### src/rtl/jtcop_dial_nch_if.sv
// jtcop_dial_nch_if: per-channel dial inputs and CPU read port of jtcop_dial_nch
interface jtcop_dial_nch_if #(parameter int CH = 4);
  localparam int SW = CH > 1 ? $clog2(CH) : 1;
  logic LHBL;
  logic [CH-1:0] inc, dec, btn, ctr_rst, moved;
  logic cs, uln, cfn, sfn;
  logic [SW-1:0] sel;
  logic [7:0] dout;
  modport master(output LHBL, inc, dec, btn, ctr_rst, cs, sel, uln, input dout, cfn, sfn, moved);
  modport slave(input LHBL, inc, dec, btn, ctr_rst, cs, sel, uln, output dout, cfn, sfn, moved);
endinterface

### src/rtl/jtcop_dial_nch.sv
// jtcop_dial_nch: N-channel line-paced dial counters with snapshot-coherent byte reads
// Step acceleration is compiled in when JTCOP_DIAL_ACCEL_EN is defined.
module jtcop_dial_nch #(
  parameter int CH = 4,
  parameter int W = 12,
  parameter int HOLD = 8,
  parameter int STEP_MAX = 4
) (
  input logic clk,
  input logic rst,
  jtcop_dial_nch_if.slave bus
);
  logic lhbl_l, tick, cfn, sfn, ok;
  logic [7:0] dout;
  logic [W-1:0] snap, rd;
  logic [15:0] snap_x;
  logic [CH-1:0] moved;
  logic [CH*W-1:0] cnt_all;
  assign tick = ~bus.LHBL & lhbl_l;
  assign ok = 32'(bus.sel) < CH;
  assign rd = ok ? cnt_all[32'(bus.sel)*W +: W] : '0;
  assign snap_x = 16'($signed(snap));
`ifndef JTCOP_DIAL_ACCEL_EN
  logic unused_cfg;
  assign unused_cfg = ^{HOLD, STEP_MAX};
`endif
  for (genvar i = 0; i < CH; i++) begin : g_ch
    logic up, dn, mv, mov;
    logic [3:0] step_eff;
    logic [W-1:0] cnt;
    assign up = bus.inc[i] & ~bus.dec[i];
    assign dn = bus.dec[i] & ~bus.inc[i];
    assign mv = tick & (up | dn);
`ifdef JTCOP_DIAL_ACCEL_EN
    logic [3:0] step, step_nx;
    logic [15:0] hold, hold_eff, hold_nx;
    logic last_up, rev, wrap;
    // a reversal restarts acceleration before the move is applied
    assign rev = up != last_up;
    assign step_eff = rev ? 4'd1 : step;
    assign hold_eff = rev ? '0 : hold;
    assign wrap = hold_eff == 16'(HOLD - 1);
    assign step_nx = ~mv ? 4'd1 : ~wrap ? step_eff :
                     step_eff >= 4'(STEP_MAX / 2) ? 4'(STEP_MAX) : step_eff << 1;
    assign hold_nx = ~mv | wrap ? '0 : hold_eff + 16'd1;
    always_ff @(posedge clk or posedge rst)
      if (rst) begin
        step <= 4'd1;
        hold <= '0;
        last_up <= 1'b1;
      end else if (bus.ctr_rst[i]) begin
        step <= 4'd1;
        hold <= '0;
      end else if (tick) begin
        step <= step_nx;
        hold <= hold_nx;
        last_up <= mv ? up : last_up;
      end
`else
    assign step_eff = 4'd1;
`endif
    always_ff @(posedge clk or posedge rst)
      if (rst) begin
        cnt <= '0;
        mov <= 1'b0;
      end else if (bus.ctr_rst[i]) begin
        cnt <= '0;
        mov <= 1'b0;
      end else if (mv) begin
        cnt <= up ? cnt + W'(step_eff) : cnt - W'(step_eff);
        mov <= 1'b1;
      end
    assign cnt_all[i*W +: W] = cnt;
    assign moved[i] = mov;
  end
  // lower reads capture the whole counter so the upper byte matches it
  always_ff @(posedge clk or posedge rst)
    if (rst) begin
      lhbl_l <= 1'b1;
      dout <= 8'hFF;
      snap <= '0;
      cfn <= 1'b1;
      sfn <= 1'b1;
    end else begin
      lhbl_l <= bus.LHBL;
      cfn <= ~|bus.btn;
      sfn <= ~|moved;
      dout <= ~(bus.cs & ok) ? 8'hFF : bus.uln ? snap_x[15:8] : rd[7:0];
      if (bus.cs & ok & ~bus.uln) snap <= rd;
    end
  assign bus.dout = dout;
  assign bus.cfn = cfn;
  assign bus.sfn = sfn;
  assign bus.moved = moved;
endmodule

### src/flat_wrapper.sv
// flat-port wrapper written by rule: the top's interface ports become plain ports
module jtcop_dial_nch_flat 
#(
  parameter int CH = 4,
  parameter int W = 12,
  parameter int HOLD = 8,
  parameter int STEP_MAX = 4
)
  (clk, rst, bus_LHBL, bus_inc, bus_dec, bus_btn, bus_ctr_rst, bus_cs, bus_sel, bus_uln, bus_dout, bus_cfn, bus_sfn, bus_moved);
  jtcop_dial_nch_if #(.CH(CH)) bus_i ();
  input logic clk;
  input logic rst;
  input wire logic [$bits(bus_i.LHBL)-1:0] bus_LHBL;
  input wire logic [$bits(bus_i.inc)-1:0] bus_inc;
  input wire logic [$bits(bus_i.dec)-1:0] bus_dec;
  input wire logic [$bits(bus_i.btn)-1:0] bus_btn;
  input wire logic [$bits(bus_i.ctr_rst)-1:0] bus_ctr_rst;
  input wire logic [$bits(bus_i.cs)-1:0] bus_cs;
  input wire logic [$bits(bus_i.sel)-1:0] bus_sel;
  input wire logic [$bits(bus_i.uln)-1:0] bus_uln;
  output wire logic [$bits(bus_i.dout)-1:0] bus_dout;
  output wire logic [$bits(bus_i.cfn)-1:0] bus_cfn;
  output wire logic [$bits(bus_i.sfn)-1:0] bus_sfn;
  output wire logic [$bits(bus_i.moved)-1:0] bus_moved;
  assign bus_i.LHBL = bus_LHBL;
  assign bus_i.inc = bus_inc;
  assign bus_i.dec = bus_dec;
  assign bus_i.btn = bus_btn;
  assign bus_i.ctr_rst = bus_ctr_rst;
  assign bus_i.cs = bus_cs;
  assign bus_i.sel = bus_sel;
  assign bus_i.uln = bus_uln;
  assign bus_dout = bus_i.dout;
  assign bus_cfn = bus_i.cfn;
  assign bus_sfn = bus_i.sfn;
  assign bus_moved = bus_i.moved;
  jtcop_dial_nch #(.CH(CH), .W(W), .HOLD(HOLD), .STEP_MAX(STEP_MAX)) u_core (.clk(clk), .rst(rst), .bus(bus_i));
endmodule
### config.mk
export PLATFORM = ihp-sg13g2
export DESIGN_NAME = jtcop_dial_nch_flat
export DESIGN_NICKNAME = d
export VERILOG_FILES = /design/src/rtl/jtcop_dial_nch_if.sv /design/src/rtl/jtcop_dial_nch.sv /design/src/flat_wrapper.sv
export SDC_FILE = /design/constraint.sdc
export NUM_CORES = 1
export LEC_CHECK = 0
export ABC_AREA = 1
export BUFFER_PORTS_ARGS = -buffer_cell sg13g2_buf_1
export CELL_PAD_IN_SITES_DETAIL_PLACEMENT = 0
export CELL_PAD_IN_SITES_GLOBAL_PLACEMENT = 2
export CORE_MARGIN = 30
export CORE_UTILIZATION = 34
export CTS_CLUSTER_SIZE = 8
export DETAILED_ROUTE_END_ITERATION = 6
export MAX_ROUTING_LAYER = Metal4
export PLACE_DENSITY = 0.89
export SLEW_MARGIN = 20
export SYNTH_ARGS = -nofsm -noshare
export SYNTH_HDL_FRONTEND = slang
export SYNTH_SLANG_ARGS = --single-unit
### constraint.sdc
create_clock -name clk -period 1.6 [get_ports clk]
set_clock_uncertainty 0.2 [all_clocks]
set_input_delay 0.16 -clock clk [delete_from_list [all_inputs] [get_ports clk]]
set_output_delay 0.16 -clock clk [all_outputs]
set_load 0.005 [all_outputs]
## After elaboration in Yosys (flattened, before gate mapping)

Index checks and enable logic that the tools add are counted.
Widths: inputs -> output; s select.

| storage, ports and cells | value |
|---|---|
| flip-flop bits (word level) | 75 |
| input bits | 23 |
| output and inout bits | 14 |

| cells by class | value |
|---|---|
| add/sub/neg operators | 8 |
| multiply operators | 1 |
| shift operators | 1 |
| muxes and demuxes | 22 |
| bitwise gates (word level) | 28 |
| reduce and logical (&&, ||, !) cells | 8 |

Operators by type and width:

| operator | number |
|---|---|
| $mux 12 | 12 |
| $add 12x1->12 const B | 4 |
| $shiftx 48x7->12 | 1 |
| $sub 12x1->12 const B | 4 |
| $mux 8 | 2 |
| $and 1x1->1 | 14 |
| $not 1->1 | 10 |
| $mux 1 | 8 |
| $reduce_bool 2->1 | 4 |
| $reduce_or 4->1 | 2 |
| $mul 2x2->4 const B | 1 |
| $or 1x1->1 | 4 |
| $logic_not 1->1 | 2 |

## Depth between registers and ports, before layout

Gate-level depths: netlist of run 1.

| depth | value |
|---|---|
| depth after elaboration | 6 |
| gate-level depth with buffers | 19 |

## Worst setup path before layout of run 1

No wires, ideal clock.

| timing path | value |
|---|---|
| path kind | input -> register |
| start point | in bus_dec[3] |
| end point | reg u_core.g_ch[3].cnt[11] |
| library setup time | 120 ps |
| data arrival time | 1,304 ps |
| data required time | 1,280 ps |
| path slack | -24 ps |
| stages on the path | 19 |
| cell sequence | nand2b_1 buf_8 nand2_2 o21ai_1 nand2_1 nand2_2 nand2_2 nand3_1 nand3_1 nand2_2 nand3_1 nand2_2 nand2_2 nand2_2 nand3_1 nand2_1 nand2_1 nand2_1 nor2b_1 |

| between the ends | value |
|---|---|
| cells in the longest elaborated chain, start to end | 5 |

Ends and longest elaborated chain:

| element | RTL line | RTL |
|---|---|---|
| start: declaration | flat_wrapper.sv:15 | `input wire logic [$bits(bus_i.dec)-1:0] bus_dec;` |
| $not 1->1 | jtcop_dial_nch.sv:31 | `assign up = bus.inc[i] & ~bus.dec[i];` |
| $and 1x1->1 | jtcop_dial_nch.sv:31 |  |
| $mux 12 / $or 1x1->1 (equally long branches) | jtcop_dial_nch.sv:70, jtcop_dial_nch.sv:33 |  |
| $mux 12 / $and 1x1->1 (equally long branches) | jtcop_dial_nch.sv:69, jtcop_dial_nch.sv:33 |  |
| $mux 12 / $reduce_bool 2->1 (equally long branches) | -- |  |
| end signal: assignment | jtcop_dial_nch.sv:70 | `cnt <= up ? cnt + W'(step_eff) : cnt - W'(step_eff);` |
| end: declaration | jtcop_dial_nch.sv:30 | `logic [W-1:0] cnt;` |

Parallel ways exist; a longest one is shown, timed or not. The select of a mux whose other input is x is not followed.
A chain may end at the register's enable or synchronous reset.

## Final worst setup path of run 1

| timing path | value |
|---|---|
| start point | reg u_core.g_ch[3].cnt[1] |
| end point | reg u_core.g_ch[3].cnt[11] |

| between the ends | value |
|---|---|
| cells in the longest elaborated chain, start to end | 4 |

Ends and longest elaborated chain:

| element | RTL line | RTL |
|---|---|---|
| $sub 12x1->12 / $add 12x1->12 (equally long branches) | jtcop_dial_nch.sv:70 |  |
| $mux 12 (*) | jtcop_dial_nch.sv:70 |  |
| $mux 12 (*) | jtcop_dial_nch.sv:69 | `end else if (mv) begin` |
| $mux 12 (*) | jtcop_dial_nch.sv:66 | `end else if (bus.ctr_rst[i]) begin` |

Every way passes the cells marked *; elsewhere a longest branch is shown, timed or not. The select of a mux whose other input is x is not followed.

==> reports/summary.txt, run 1 <==
Post-Synthesis Cells: 643
vias per inst: 5.51
Final period util: 104%
actual slew at the worst max-slew pin: 0.295 ns
n_diodes: 0
RSZ-0062 raised after global routing: true
Final Util: 46.9%
initial DRC count: 313
critical path class: register to register
Starting Density: 34.9%
setup tns final: -0.238 ns
sequential share of the synthesized area: 40.4%
clock tree buffer depth: 2
Hold WC Path Type: input pin to register
DRC Markers: 0
flop2flop setup slack: -0.07 ns
antenna violations before repair: 0
Max FO, Critical Path: 4
largest net degree at the start of global routing: 17
die area: 46000 um2
Pleak: 0.835 uW
Yosys warnings: 1
nets: 913
row count: 40
max cap viols: 0
final WL: 19200 um
CTS Root Cell: buf_8
Setup-failing EPs final: 7
IO Count: 37
Mapped Nets: 666
Detail Placement HPWL: 14500 um
f_max: 599 MHz
data arrival time of the critical path: 1.65 ns
Final GP Congestion: 0.625
post-place setup slack: -0.239 ns
count leader, synth: inv_1
TritonCTS Buffers: 17
vias in the first global route: 4947
Chip Width: 215 um
WL/cell: 21.3 um
total clock sinks: 67
post-synth top area share: 40.4%
Die Span Y: 215 um
Clk Latency, worst-skew pair: 0.30 ns
post-synth cell types: 27
routed vias: 4961
Seq cells post-synth: 67
Main synth FF type: dfrbpq_1
VDD IR max: 11.6 mV
# port buffers: 36
Final WS setup: -0.0690 ns
crit-path most repeated cell: nand2_2
WP buf/inv: 0
critical path capture point type: register
Avg Synthesized Cell Area: 12.6 um2
TritonCTS clock tree: built
Pre-antenna DRT Iters: 4
Startpoint Class: register
Rel. slew slack: 88.3%
Slew Limit Fails: 0
htree depth: 4
top cell types by occurrence after synthesis: inv_1 (96), o21ai_1 (86), nor2_1 (81)
Tap Cells: 0
Tot GR Track Use: 7.89%
Cell Area, Synth: 8120 um2
Core ar.: 23300 um2
slowest cell on the critical path: dfrbpq_2
Critical Path RT: 1.58 ns
CP peak stage delay: 0.20 ns
clock slew seen by the registers of the worst setup and hold paths: 0.03 ns
Pwr per Cell Area: 547 nW/um2
GRT Residual Overflow: 0
first-pass GRT wire length: 30400 um
failing checks: max-fanout violations, negative setup slack
Final min period: 1.67 ns
final hold viol count: 0
status: finished, violations left
Power Total: 5970 uW
Area contributors post-synth: dfrbpq_1 (40%), o21ai_1 (9.6%), a21oi_1 (8.6%)
ratio of cells with drive above 1 in the final layout: 13.5%
Synth area leader: dfrbpq_1
crit-path leading delay family: simple AND/OR/NAND/NOR gates
max-fanout violation count: 1
Area Overhead vs Synth: 34.5%
Routed Antenna Nets: 0
crit path cell chain: nor3_2, o21ai_1, nand2_1, nand2_2, nand2_2, nand3_1, nand3_1, nand2_2, nand3_1, nand2_2, nand2_2, nand2_2, nand3_1, nand2_2, nand2_2, nand2_1, nor2b_1
metal layers:
metal,vias up,global-route usage [%],share of wire [%],wire length [um]
Metal1,2648,-,-,-
Metal5,-,-,0,0
Metal4,0,0.0287,3.4,649
Metal3,123,8.95,42,8050
Metal2,2190,14.4,55,10500
stage by stage:
stage / hold WS [ns] / instances / instance area (um2)
after floorplan: 0.0108 / 643 / 8130
after global routing: 0.0610 / 901 / 10900
after global placement: 0.0882 / 814 / 9410
after detailed placement: 0.0992 / 814 / 9410
after CTS: 0.0268 / 906 / 10800
final: 0.0406 / 901 / 10900
kinds of logic (layout without fill, tap and decap cells):
logic type	Yosys count	in the layout	synth area share, %
flip-flops	67	67	40.4
AND/OR/NAND/NOR	262	262	27.2
buffers and inverters	123	381	9.40
XOR/XNOR	15	15	2.68
AO/OA/AOI/OAI	176	176	20.3
worst register-to-register path: cells and delay by family (launching register included):
kind	cells	stage delay, ns
simple gates	16	1.02
flops	1	0.20
compound gates	1	0.12
state kept, by name (all words and copies together), names as in the netlist:
signal / flops
u_core.snap: 4
u_core.lhbl_l: 1
u_core.bus.cfn: 1
u_core.bus.sfn: 1
u_core.g_ch.mov: 4
u_core.g_ch.cnt: 48
u_core.bus.dout: 8
report_power, final:
part,switching (uW),total [uW],internal (uW)
logic,699,1210,511
clock network,647,2170,1520
registers,80.1,2600,2520
total,1430,5970,4550
repair_timing:
item / CTS / global route
setup buffers: 49 / 13
pin swaps: 13 / 19
cloned: 0 / 0
endpoints found under the hold margin: 22 / 0
setup endpoints to repair: 12 / 23
hold buffers: 13 / 0
gates resized for setup: 15 / 33
worst paths after layout:
kind | start | cells past startpoint | endpoint
setup / recovery | u_core.g_ch[3].cnt[1]$_DFFE_PP0P_ | 17 | u_core.g_ch[3].cnt[11]$_DFFE_PP0P_
hold / removal | bus_sel[1] | 4 | u_core.snap[10]$_DFFE_PP0P_
setup reg to reg | u_core.g_ch[3].cnt[1]$_DFFE_PP0P_ | 17 | u_core.g_ch[3].cnt[11]$_DFFE_PP0P_
hold reg to reg | u_core.g_ch[2].cnt[10]$_DFFE_PP0P_ | 2 | u_core.g_ch[2].cnt[10]$_DFFE_PP0P_
max in group asynchronous | rst | 5 | u_core.g_ch[1].cnt[1]$_DFFE_PP0P_
min in group asynchronous | rst | 3 | u_core.g_ch[2].cnt[7]$_DFFE_PP0P_
cell type report:
cell class / instances / area [um2]
Inverter: 104 / 601
Fill cell: 1439 / 12400
Multi-Input combinational cell: 453 / 4210
Clock buffer: 17 / 749
Timing Repair Buffer: 247 / 2000
Clock inverter: 13 / 70.8
Sequential cell: 67 / 3290
cell usage in the layout (no fill, tap or decap), types with 2 or more instances in the layout:
master         Yosys  layout
a221oi_1           3       3
inv_2              7      13
nand4_1            4       4
a21oi_1           77      66
nand3_1           33      33
buf_8              2       4
o21ai_1           86      86
nand2b_1          13      13
nor2b_1           11      11
dfrbpq_2           0       4
nor2_2             7      13
nor3_1             4       3
dlygate4sd3_1      0      13
buf_1             15     210
nor2_1            81      75
buf_16             0      16
buf_2              1      20
xnor2_1           15      15
nand2_2           24      36
nand3b_1          12      12
a21o_1             7       7
nand2_1           71      59
a22oi_1            2       2
inv_4              1       2
dfrbpq_1          67      63
a21oi_2            1      12
inv_1             96     102
(Power assumes the default switching activity.)
==> run 2: changes to the inputs <==
--- a/config.mk
+++ b/config.mk
@@ -15,6 +15,7 @@
 export DETAILED_ROUTE_END_ITERATION = 6
 export MAX_ROUTING_LAYER = Metal4
 export PLACE_DENSITY = 0.89
+export REMOVE_ABC_BUFFERS = 1
 export SLEW_MARGIN = 20
 export SYNTH_ARGS = -nofsm -noshare
 export SYNTH_HDL_FRONTEND = slang
==> run 2 against run 1 <==
The run still ends with max-fanout violations, negative setup slack unresolved. Combinational power about the same. Cell area barely moved. Sequential share of layout area about the same. Routed wire length increased by 1.3%. Die area did not move. Flip-flop and latch count is the same. Hold slack worse by 0.0016 ns. Setup slack lost 0.051 ns. Power shrank 0.20%. Via count rose by 1.4%. Global-route usage rose by 0.15 points. First-iteration DRC count fell by 12%. Critical endpoint is now u_core.g_ch[1].cnt[2]$_DFFE_PP0P_. Highest routed layer unchanged.
==> reports/summary.txt, run 2 (synthesized netlist as in run 1, its figures left out) <==
status: finished, violations left
failing checks: max-fanout violations, negative setup slack
critical path capture point type: register
Startpoint Class: register
Largest regs: u_core.g_ch.cnt: 48 flops, u_core.bus.dout: 8 flops
largest net degree at the start of global routing: 17
Setup crit start: u_core.g_ch[1].cnt[1]$_DFFE_PP0P_
Area Overhead vs Synth: 34.3%
Flop pwr share: 43.6%
first-pass GRT wire length: 31200 um
Largest Register: u_core.g_ch.cnt
Final WS setup: -0.120 ns
clock slew seen by the registers of the worst setup and hold paths: 0.03 ns
Critical Path RT: 1.57 ns
routed wl Metal4: 787 um
Pwr per Cell Area: 546 nW/um2
Critical Path End: u_core.g_ch[1].cnt[2]$_DFFE_PP0P_
Fill cells: 1426
f_max: 581 MHz
antenna violations before repair: 0
# port buffers: 36
WL Metal2: 10100 um
Setup-failing EPs final: 13
flop2flop setup slack: -0.12 ns
actual slew at the worst max-slew pin: 0.270 ns
RSZ-0062 raised after global routing: true
Sw Ratio: 23.7%
ratio of cells with drive above 1 in the final layout: 12.3%
die area: 46000 um2
final WL: 19400 um
routed vias: 5029
Starting Density: 34.9%
row count: 40
n_diodes: 0
Worst Reg-to-Reg Cells: 18
Metal3 wire len: 8500 um
r2r endpoint: u_core.g_ch[1].cnt[2]$_DFFE_PP0P_
Pre-antenna DRT Iters: 5
vias per inst: 5.56
Core ar.: 23300 um2
Final GP Congestion: 0.594
Clk Latency, worst-skew pair: 0.29 ns
WL/cell: 21.4 um
clock tree buffer depth: 2
Detail Placement HPWL: 14800 um
VDD IR max: 8.72 mV
Pint: 4550 uW
Final min period: 1.72 ns
max cap viols: 0
critical path class: register to register
Hold WC Path Type: input pin to register
top layer in use: Metal4
most common cell after layout, fill and taps aside: buf_1
hold slack final: 0.0391 ns
CTS Root Cell: buf_8
Chip Width: 215 um
final hold viol count: 0
IO Count: 37
Comb power frac: 20.3%
Final period util: 108%
GRT Residual Overflow: 0
total clock sinks: 67
DRC Markers: 0
Rel. slew slack: 89.2%
htree depth: 4
initial DRC count: 274
Slew Limit Fails: 0
commonest cells after routing, fill and taps aside: buf_1 (216), inv_1 (105), o21ai_1 (86), nor2_1 (76), a21oi_1 (70)
Routed Antenna Nets: 0
max reg flops: 48
Pleak: 0.834 uW
max-fanout violation count: 1
post-place setup slack: -0.242 ns
TritonCTS clock tree: built
data arrival time of the critical path: 1.69 ns
Tot GR Track Use: 8.04%
Final Util: 46.8%
Tap Cells: 0
nets: 917
Die Span Y: 215 um
Max FO, Critical Path: 3
TritonCTS Buffers: 17
Sw Pwr: 1410 uW
vias in the first global route: 5031
r2r startpoint: u_core.g_ch[1].cnt[1]$_DFFE_PP0P_
Clock Power Share: 36.1%
==> run 2: changes by cell type in the layout (fill, tap and decap cells not counted), sizes merged <==
cell	previous run	this run
dlygate4sd3	13	14
buf	251	254
==> run 2: through the flow <==
step	instance area (um2)	TNS (ns)	cells	total power, uW
final	10900	-0.659	905	5960
after CTS	10800	-0.407	906	5940
after floorplan	7950	-10.42	624	3240
after global routing	10900	-2.85	905	6230
after detailed placement	9450	-2.81	822	3670
after global placement	9450	-1.64	822	3620
==> run 2: power by group through the flow <==
stage	registers (uW)	logic, uW	clock network (uW)
4_1_cts	2600	1150	2190
3_3_place_gp	2610	1020	0
3_5_place_dp	2610	1060	0
5_1_grt	2610	1360	2260
6_report	2600	1210	2150
2_1_floorplan	2590	650	0
==> run 2: worst min path at each step <==
| stage | startpoint | cells past startpoint | slack, ns | end |
|---|---|---|---|---|
| 2_1_floorplan | bus_LHBL | 1 | 0.01 | u_core.lhbl_l$_DFF_PP1_ |
| 3_3_place_gp | bus_LHBL | 2 | 0.09 | u_core.lhbl_l$_DFF_PP1_ |
| 3_5_place_dp | bus_LHBL | 2 | 0.09 | u_core.lhbl_l$_DFF_PP1_ |
| 4_1_cts | bus_sel[1] | 4 | 0.01 | u_core.snap[10]$_DFFE_PP0P_ |
| 5_1_grt | rst | 3 | 0.05 | u_core.lhbl_l$_DFF_PP1_ |
| 6_report | bus_sel[1] | 4 | 0.04 | u_core.snap[10]$_DFFE_PP0P_ |
==> run 2: cell type report <==
type / count / area, um2 / area share, %
multi-input combinational: 453 / 4190 / 38.4
sequential: 67 / 3290 / 30.1
timing repair buffer: 251 / 2020 / 18.5
clock buffer: 17 / 749 / 6.87
inverter: 104 / 595 / 5.45
clock inverter: 13 / 70.8 / 0.648
==> run 2: routing by layer <==
metal / vias to the layer above / track usage (%)
Metal1: 2649 / -
Metal2: 2235 / 14.3
Metal3: 145 / 9.37
Metal4: 0 / 0.0671
Metal5: - / -
==> run 2: what timing repair did <==
action	in CTS	in global routing
gates resized for setup	14	26
endpoints found under the setup margin	14	43
endpoints found under the hold margin	18	0
setup buffers	41	34
pin swaps	10	15
hold buffers	14	0
==> run 2: critical path: stages, from the launching register on <==
cell and delay (ns):
dfrbpq_2 0.20, nor2_2 0.04, o21ai_1 0.14, nand2_2 0.09, buf_1 0.09, buf_1 0.07
buf_1 0.06, buf_1 0.06, buf_1 0.06, buf_1 0.07, buf_1 0.07, buf_1 0.06
buf_1 0.07, buf_1 0.07, buf_2 0.07, inv_2 0.03, a21oi_2 0.04, nand2b_1 0.05
o21ai_1 0.05
==> run 3: changes to the inputs <==
--- a/config.mk
+++ b/config.mk
@@ -13,7 +13,6 @@
 export CORE_UTILIZATION = 34
 export CTS_CLUSTER_SIZE = 8
 export DETAILED_ROUTE_END_ITERATION = 6
-export MAX_ROUTING_LAYER = Metal4
 export PLACE_DENSITY = 0.89
 export REMOVE_ABC_BUFFERS = 1
 export SLEW_MARGIN = 20
==> run 3 against run 2 <==
Hold slack about the same. Sequential power about the same. Die area did not move. The flow still finishes with violations (max-fanout violations, negative setup slack). Cell area is essentially flat. Combinational power is essentially flat. Via count increased by 0.62%. First-iteration DRC count down 4.0%. Utilization is essentially flat. Routed wire length is 0.47% higher. Largest power group unchanged.
==> reports/summary.txt, run 3 (synthesized netlist as in run 1, its figures left out) <==
nets: 918
WL Metal2: 10200 um
Startpoint Class: register
final hold viol count: 0
Finished Layout Cells: 906
hold_sp: bus_sel[1]
r2r startpoint: u_core.g_ch[1].cnt[1]$_DFFE_PP0P_
data arrival time of the critical path: 1.66 ns
commonest cells after routing, fill and taps aside: buf_1 (216), inv_1 (105), o21ai_1 (86), nor2_1 (76), a21oi_1 (70)
Detail Placement HPWL: 14800 um
row count: 40
Tot GR Track Use: 5.82%
Core ar.: 23300 um2
top layer in use: Metal4
die area: 46000 um2
Largest regs: u_core.g_ch.cnt: 48 flops, u_core.bus.dout: 8 flops
clock tree buffer depth: 2
Metal3 wire len: 8530 um
Slew Limit Fails: 0
WL/cell: 21.5 um
Tap Cells: 0
most common cell after layout, fill and taps aside: buf_1
Pwr per Cell Area: 547 nW/um2
total clock sinks: 67
TritonCTS Buffers: 17
routed vias: 5060
Routed Antenna Nets: 0
RSZ-0062 raised after global routing: true
Final min period: 1.68 ns
first-pass GRT wire length: 31100 um
ratio of cells with drive above 1 in the final layout: 12.6%
Final WS setup: -0.0791 ns
Setup crit start: u_core.g_ch[1].cnt[1]$_DFFE_PP0P_
n_diodes: 0
Fill cells: 1429
DRC Markers: 0
critical path class: register to register
GRT Residual Overflow: 0
post-place setup slack: -0.242 ns
CTS Root Cell: buf_8
initial DRC count: 263
setup tns final: -0.607 ns
IO Count: 37
Area Overhead vs Synth: 34.4%
cell count after placement: 822
htree depth: 4
Die Span Y: 215 um
critical path capture point type: register
Chip Width: 215 um
Rel. slew slack: 89.0%
placed cell area: 9450 um2
Final GP Congestion: 0.481
clock slew seen by the registers of the worst setup and hold paths: 0.03 ns
max reg flops: 48
actual slew at the worst max-slew pin: 0.277 ns
max-fanout violation count: 1
Hold WC Path Type: input pin to register
Max FO, Critical Path: 4
status: finished, violations left
Critical Path RT: 1.58 ns
# port buffers: 36
Setup-failing EPs final: 13
routed wl Metal4: 734 um
largest net degree at the start of global routing: 17
Pre-antenna DRT Iters: 4
hold slack final: 0.0393 ns
VDD IR max: 9.12 mV
Pleak: 0.833 uW
antenna violations before repair: 0
Largest Register: u_core.g_ch.cnt
final WL: 19500 um
Clk Latency, worst-skew pair: 0.30 ns
failing checks: max-fanout violations, negative setup slack
Starting Density: 34.9%
vias in the first global route: 4998
post-route cell area: 10900 um2
vias per inst: 5.58
TritonCTS clock tree: built
max cap viols: 0
f_max: 596 MHz
Final period util: 105%
## run 3: metal layers
layer	up-vias	track usage, %
Metal1	2658	-
Metal2	2261	14.5
Metal3	141	9.27
Metal4	0	0.0383
Metal5	-	0
## run 3: path summary, 6_finish.rpt
| check | endpoint | slack [ns] | cells after the start |
|---|---|---|---|
| max | u_core.g_ch[1].cnt[11]$_DFFE_PP0P_ | -0.08 | 15 |
| min | u_core.snap[10]$_DFFE_PP0P_ | 0.04 | 4 |
| max reg2reg | u_core.g_ch[1].cnt[11]$_DFFE_PP0P_ | -0.08 | 15 |
| min reg2reg | u_core.bus.dout[1]$_DFF_PP1_ | 0.11 | 1 |
| max in group asynchronous | u_core.snap[9]$_DFFE_PP0P_ | 0.77 | 4 |
| min in group asynchronous | u_core.lhbl_l$_DFF_PP1_ | 0.05 | 3 |
## run 3: area by class of cell
cell class	count	area [um2]	share of cell area (%)
multi-input combinational	453	4190	38.4
sequential	67	3290	30.1
timing repair buffer	252	2020	18.5
clock inverter	13	70.8	0.648
clock buffer	17	749	6.86
inverter	104	595	5.45
## run 3: worst max-delay path: stages (launching register included)
cell,delay [ns]
dfrbpq_2,0.20
nand2_1,0.10
o21ai_1,0.10
nand2_2,0.09
nand2_2,0.06
nand2_2,0.06
nand3_1,0.06
nand4_1,0.11
nand3_1,0.08
nand3_1,0.16
nand2_2,0.06
nand3_1,0.09
nand2_1,0.07
nand2_2,0.05
nand3_1,0.06
nand2_2,0.05
## run 3: timing repair
action	CTS	global route
setup buffers	41	16
hold endpoints to repair	18	0
pin swaps	10	16
cloned	0	0
hold buffers	14	0
gates resized for setup	14	29
setup endpoints to repair	14	43
## run 3: power breakdown
group | switching (uW) | total [uW] | internal, uW
Clock | 640 | 2160 | 1520
Sequential | 82.1 | 2600 | 2510
Combinational | 702 | 1220 | 515
## run 3: stage by stage
| step | total power (uW) | util (%) |
|---|---|---|
| 4_1_cts | 5940 | 46.5 |
| 3_5_place_dp | 3670 | 40.5 |
| 3_3_place_gp | 3620 | 40.5 |
| 5_1_grt | 6240 | 46.9 |
| 6_report | 5970 | 46.9 |
| 2_1_floorplan | 3240 | - |
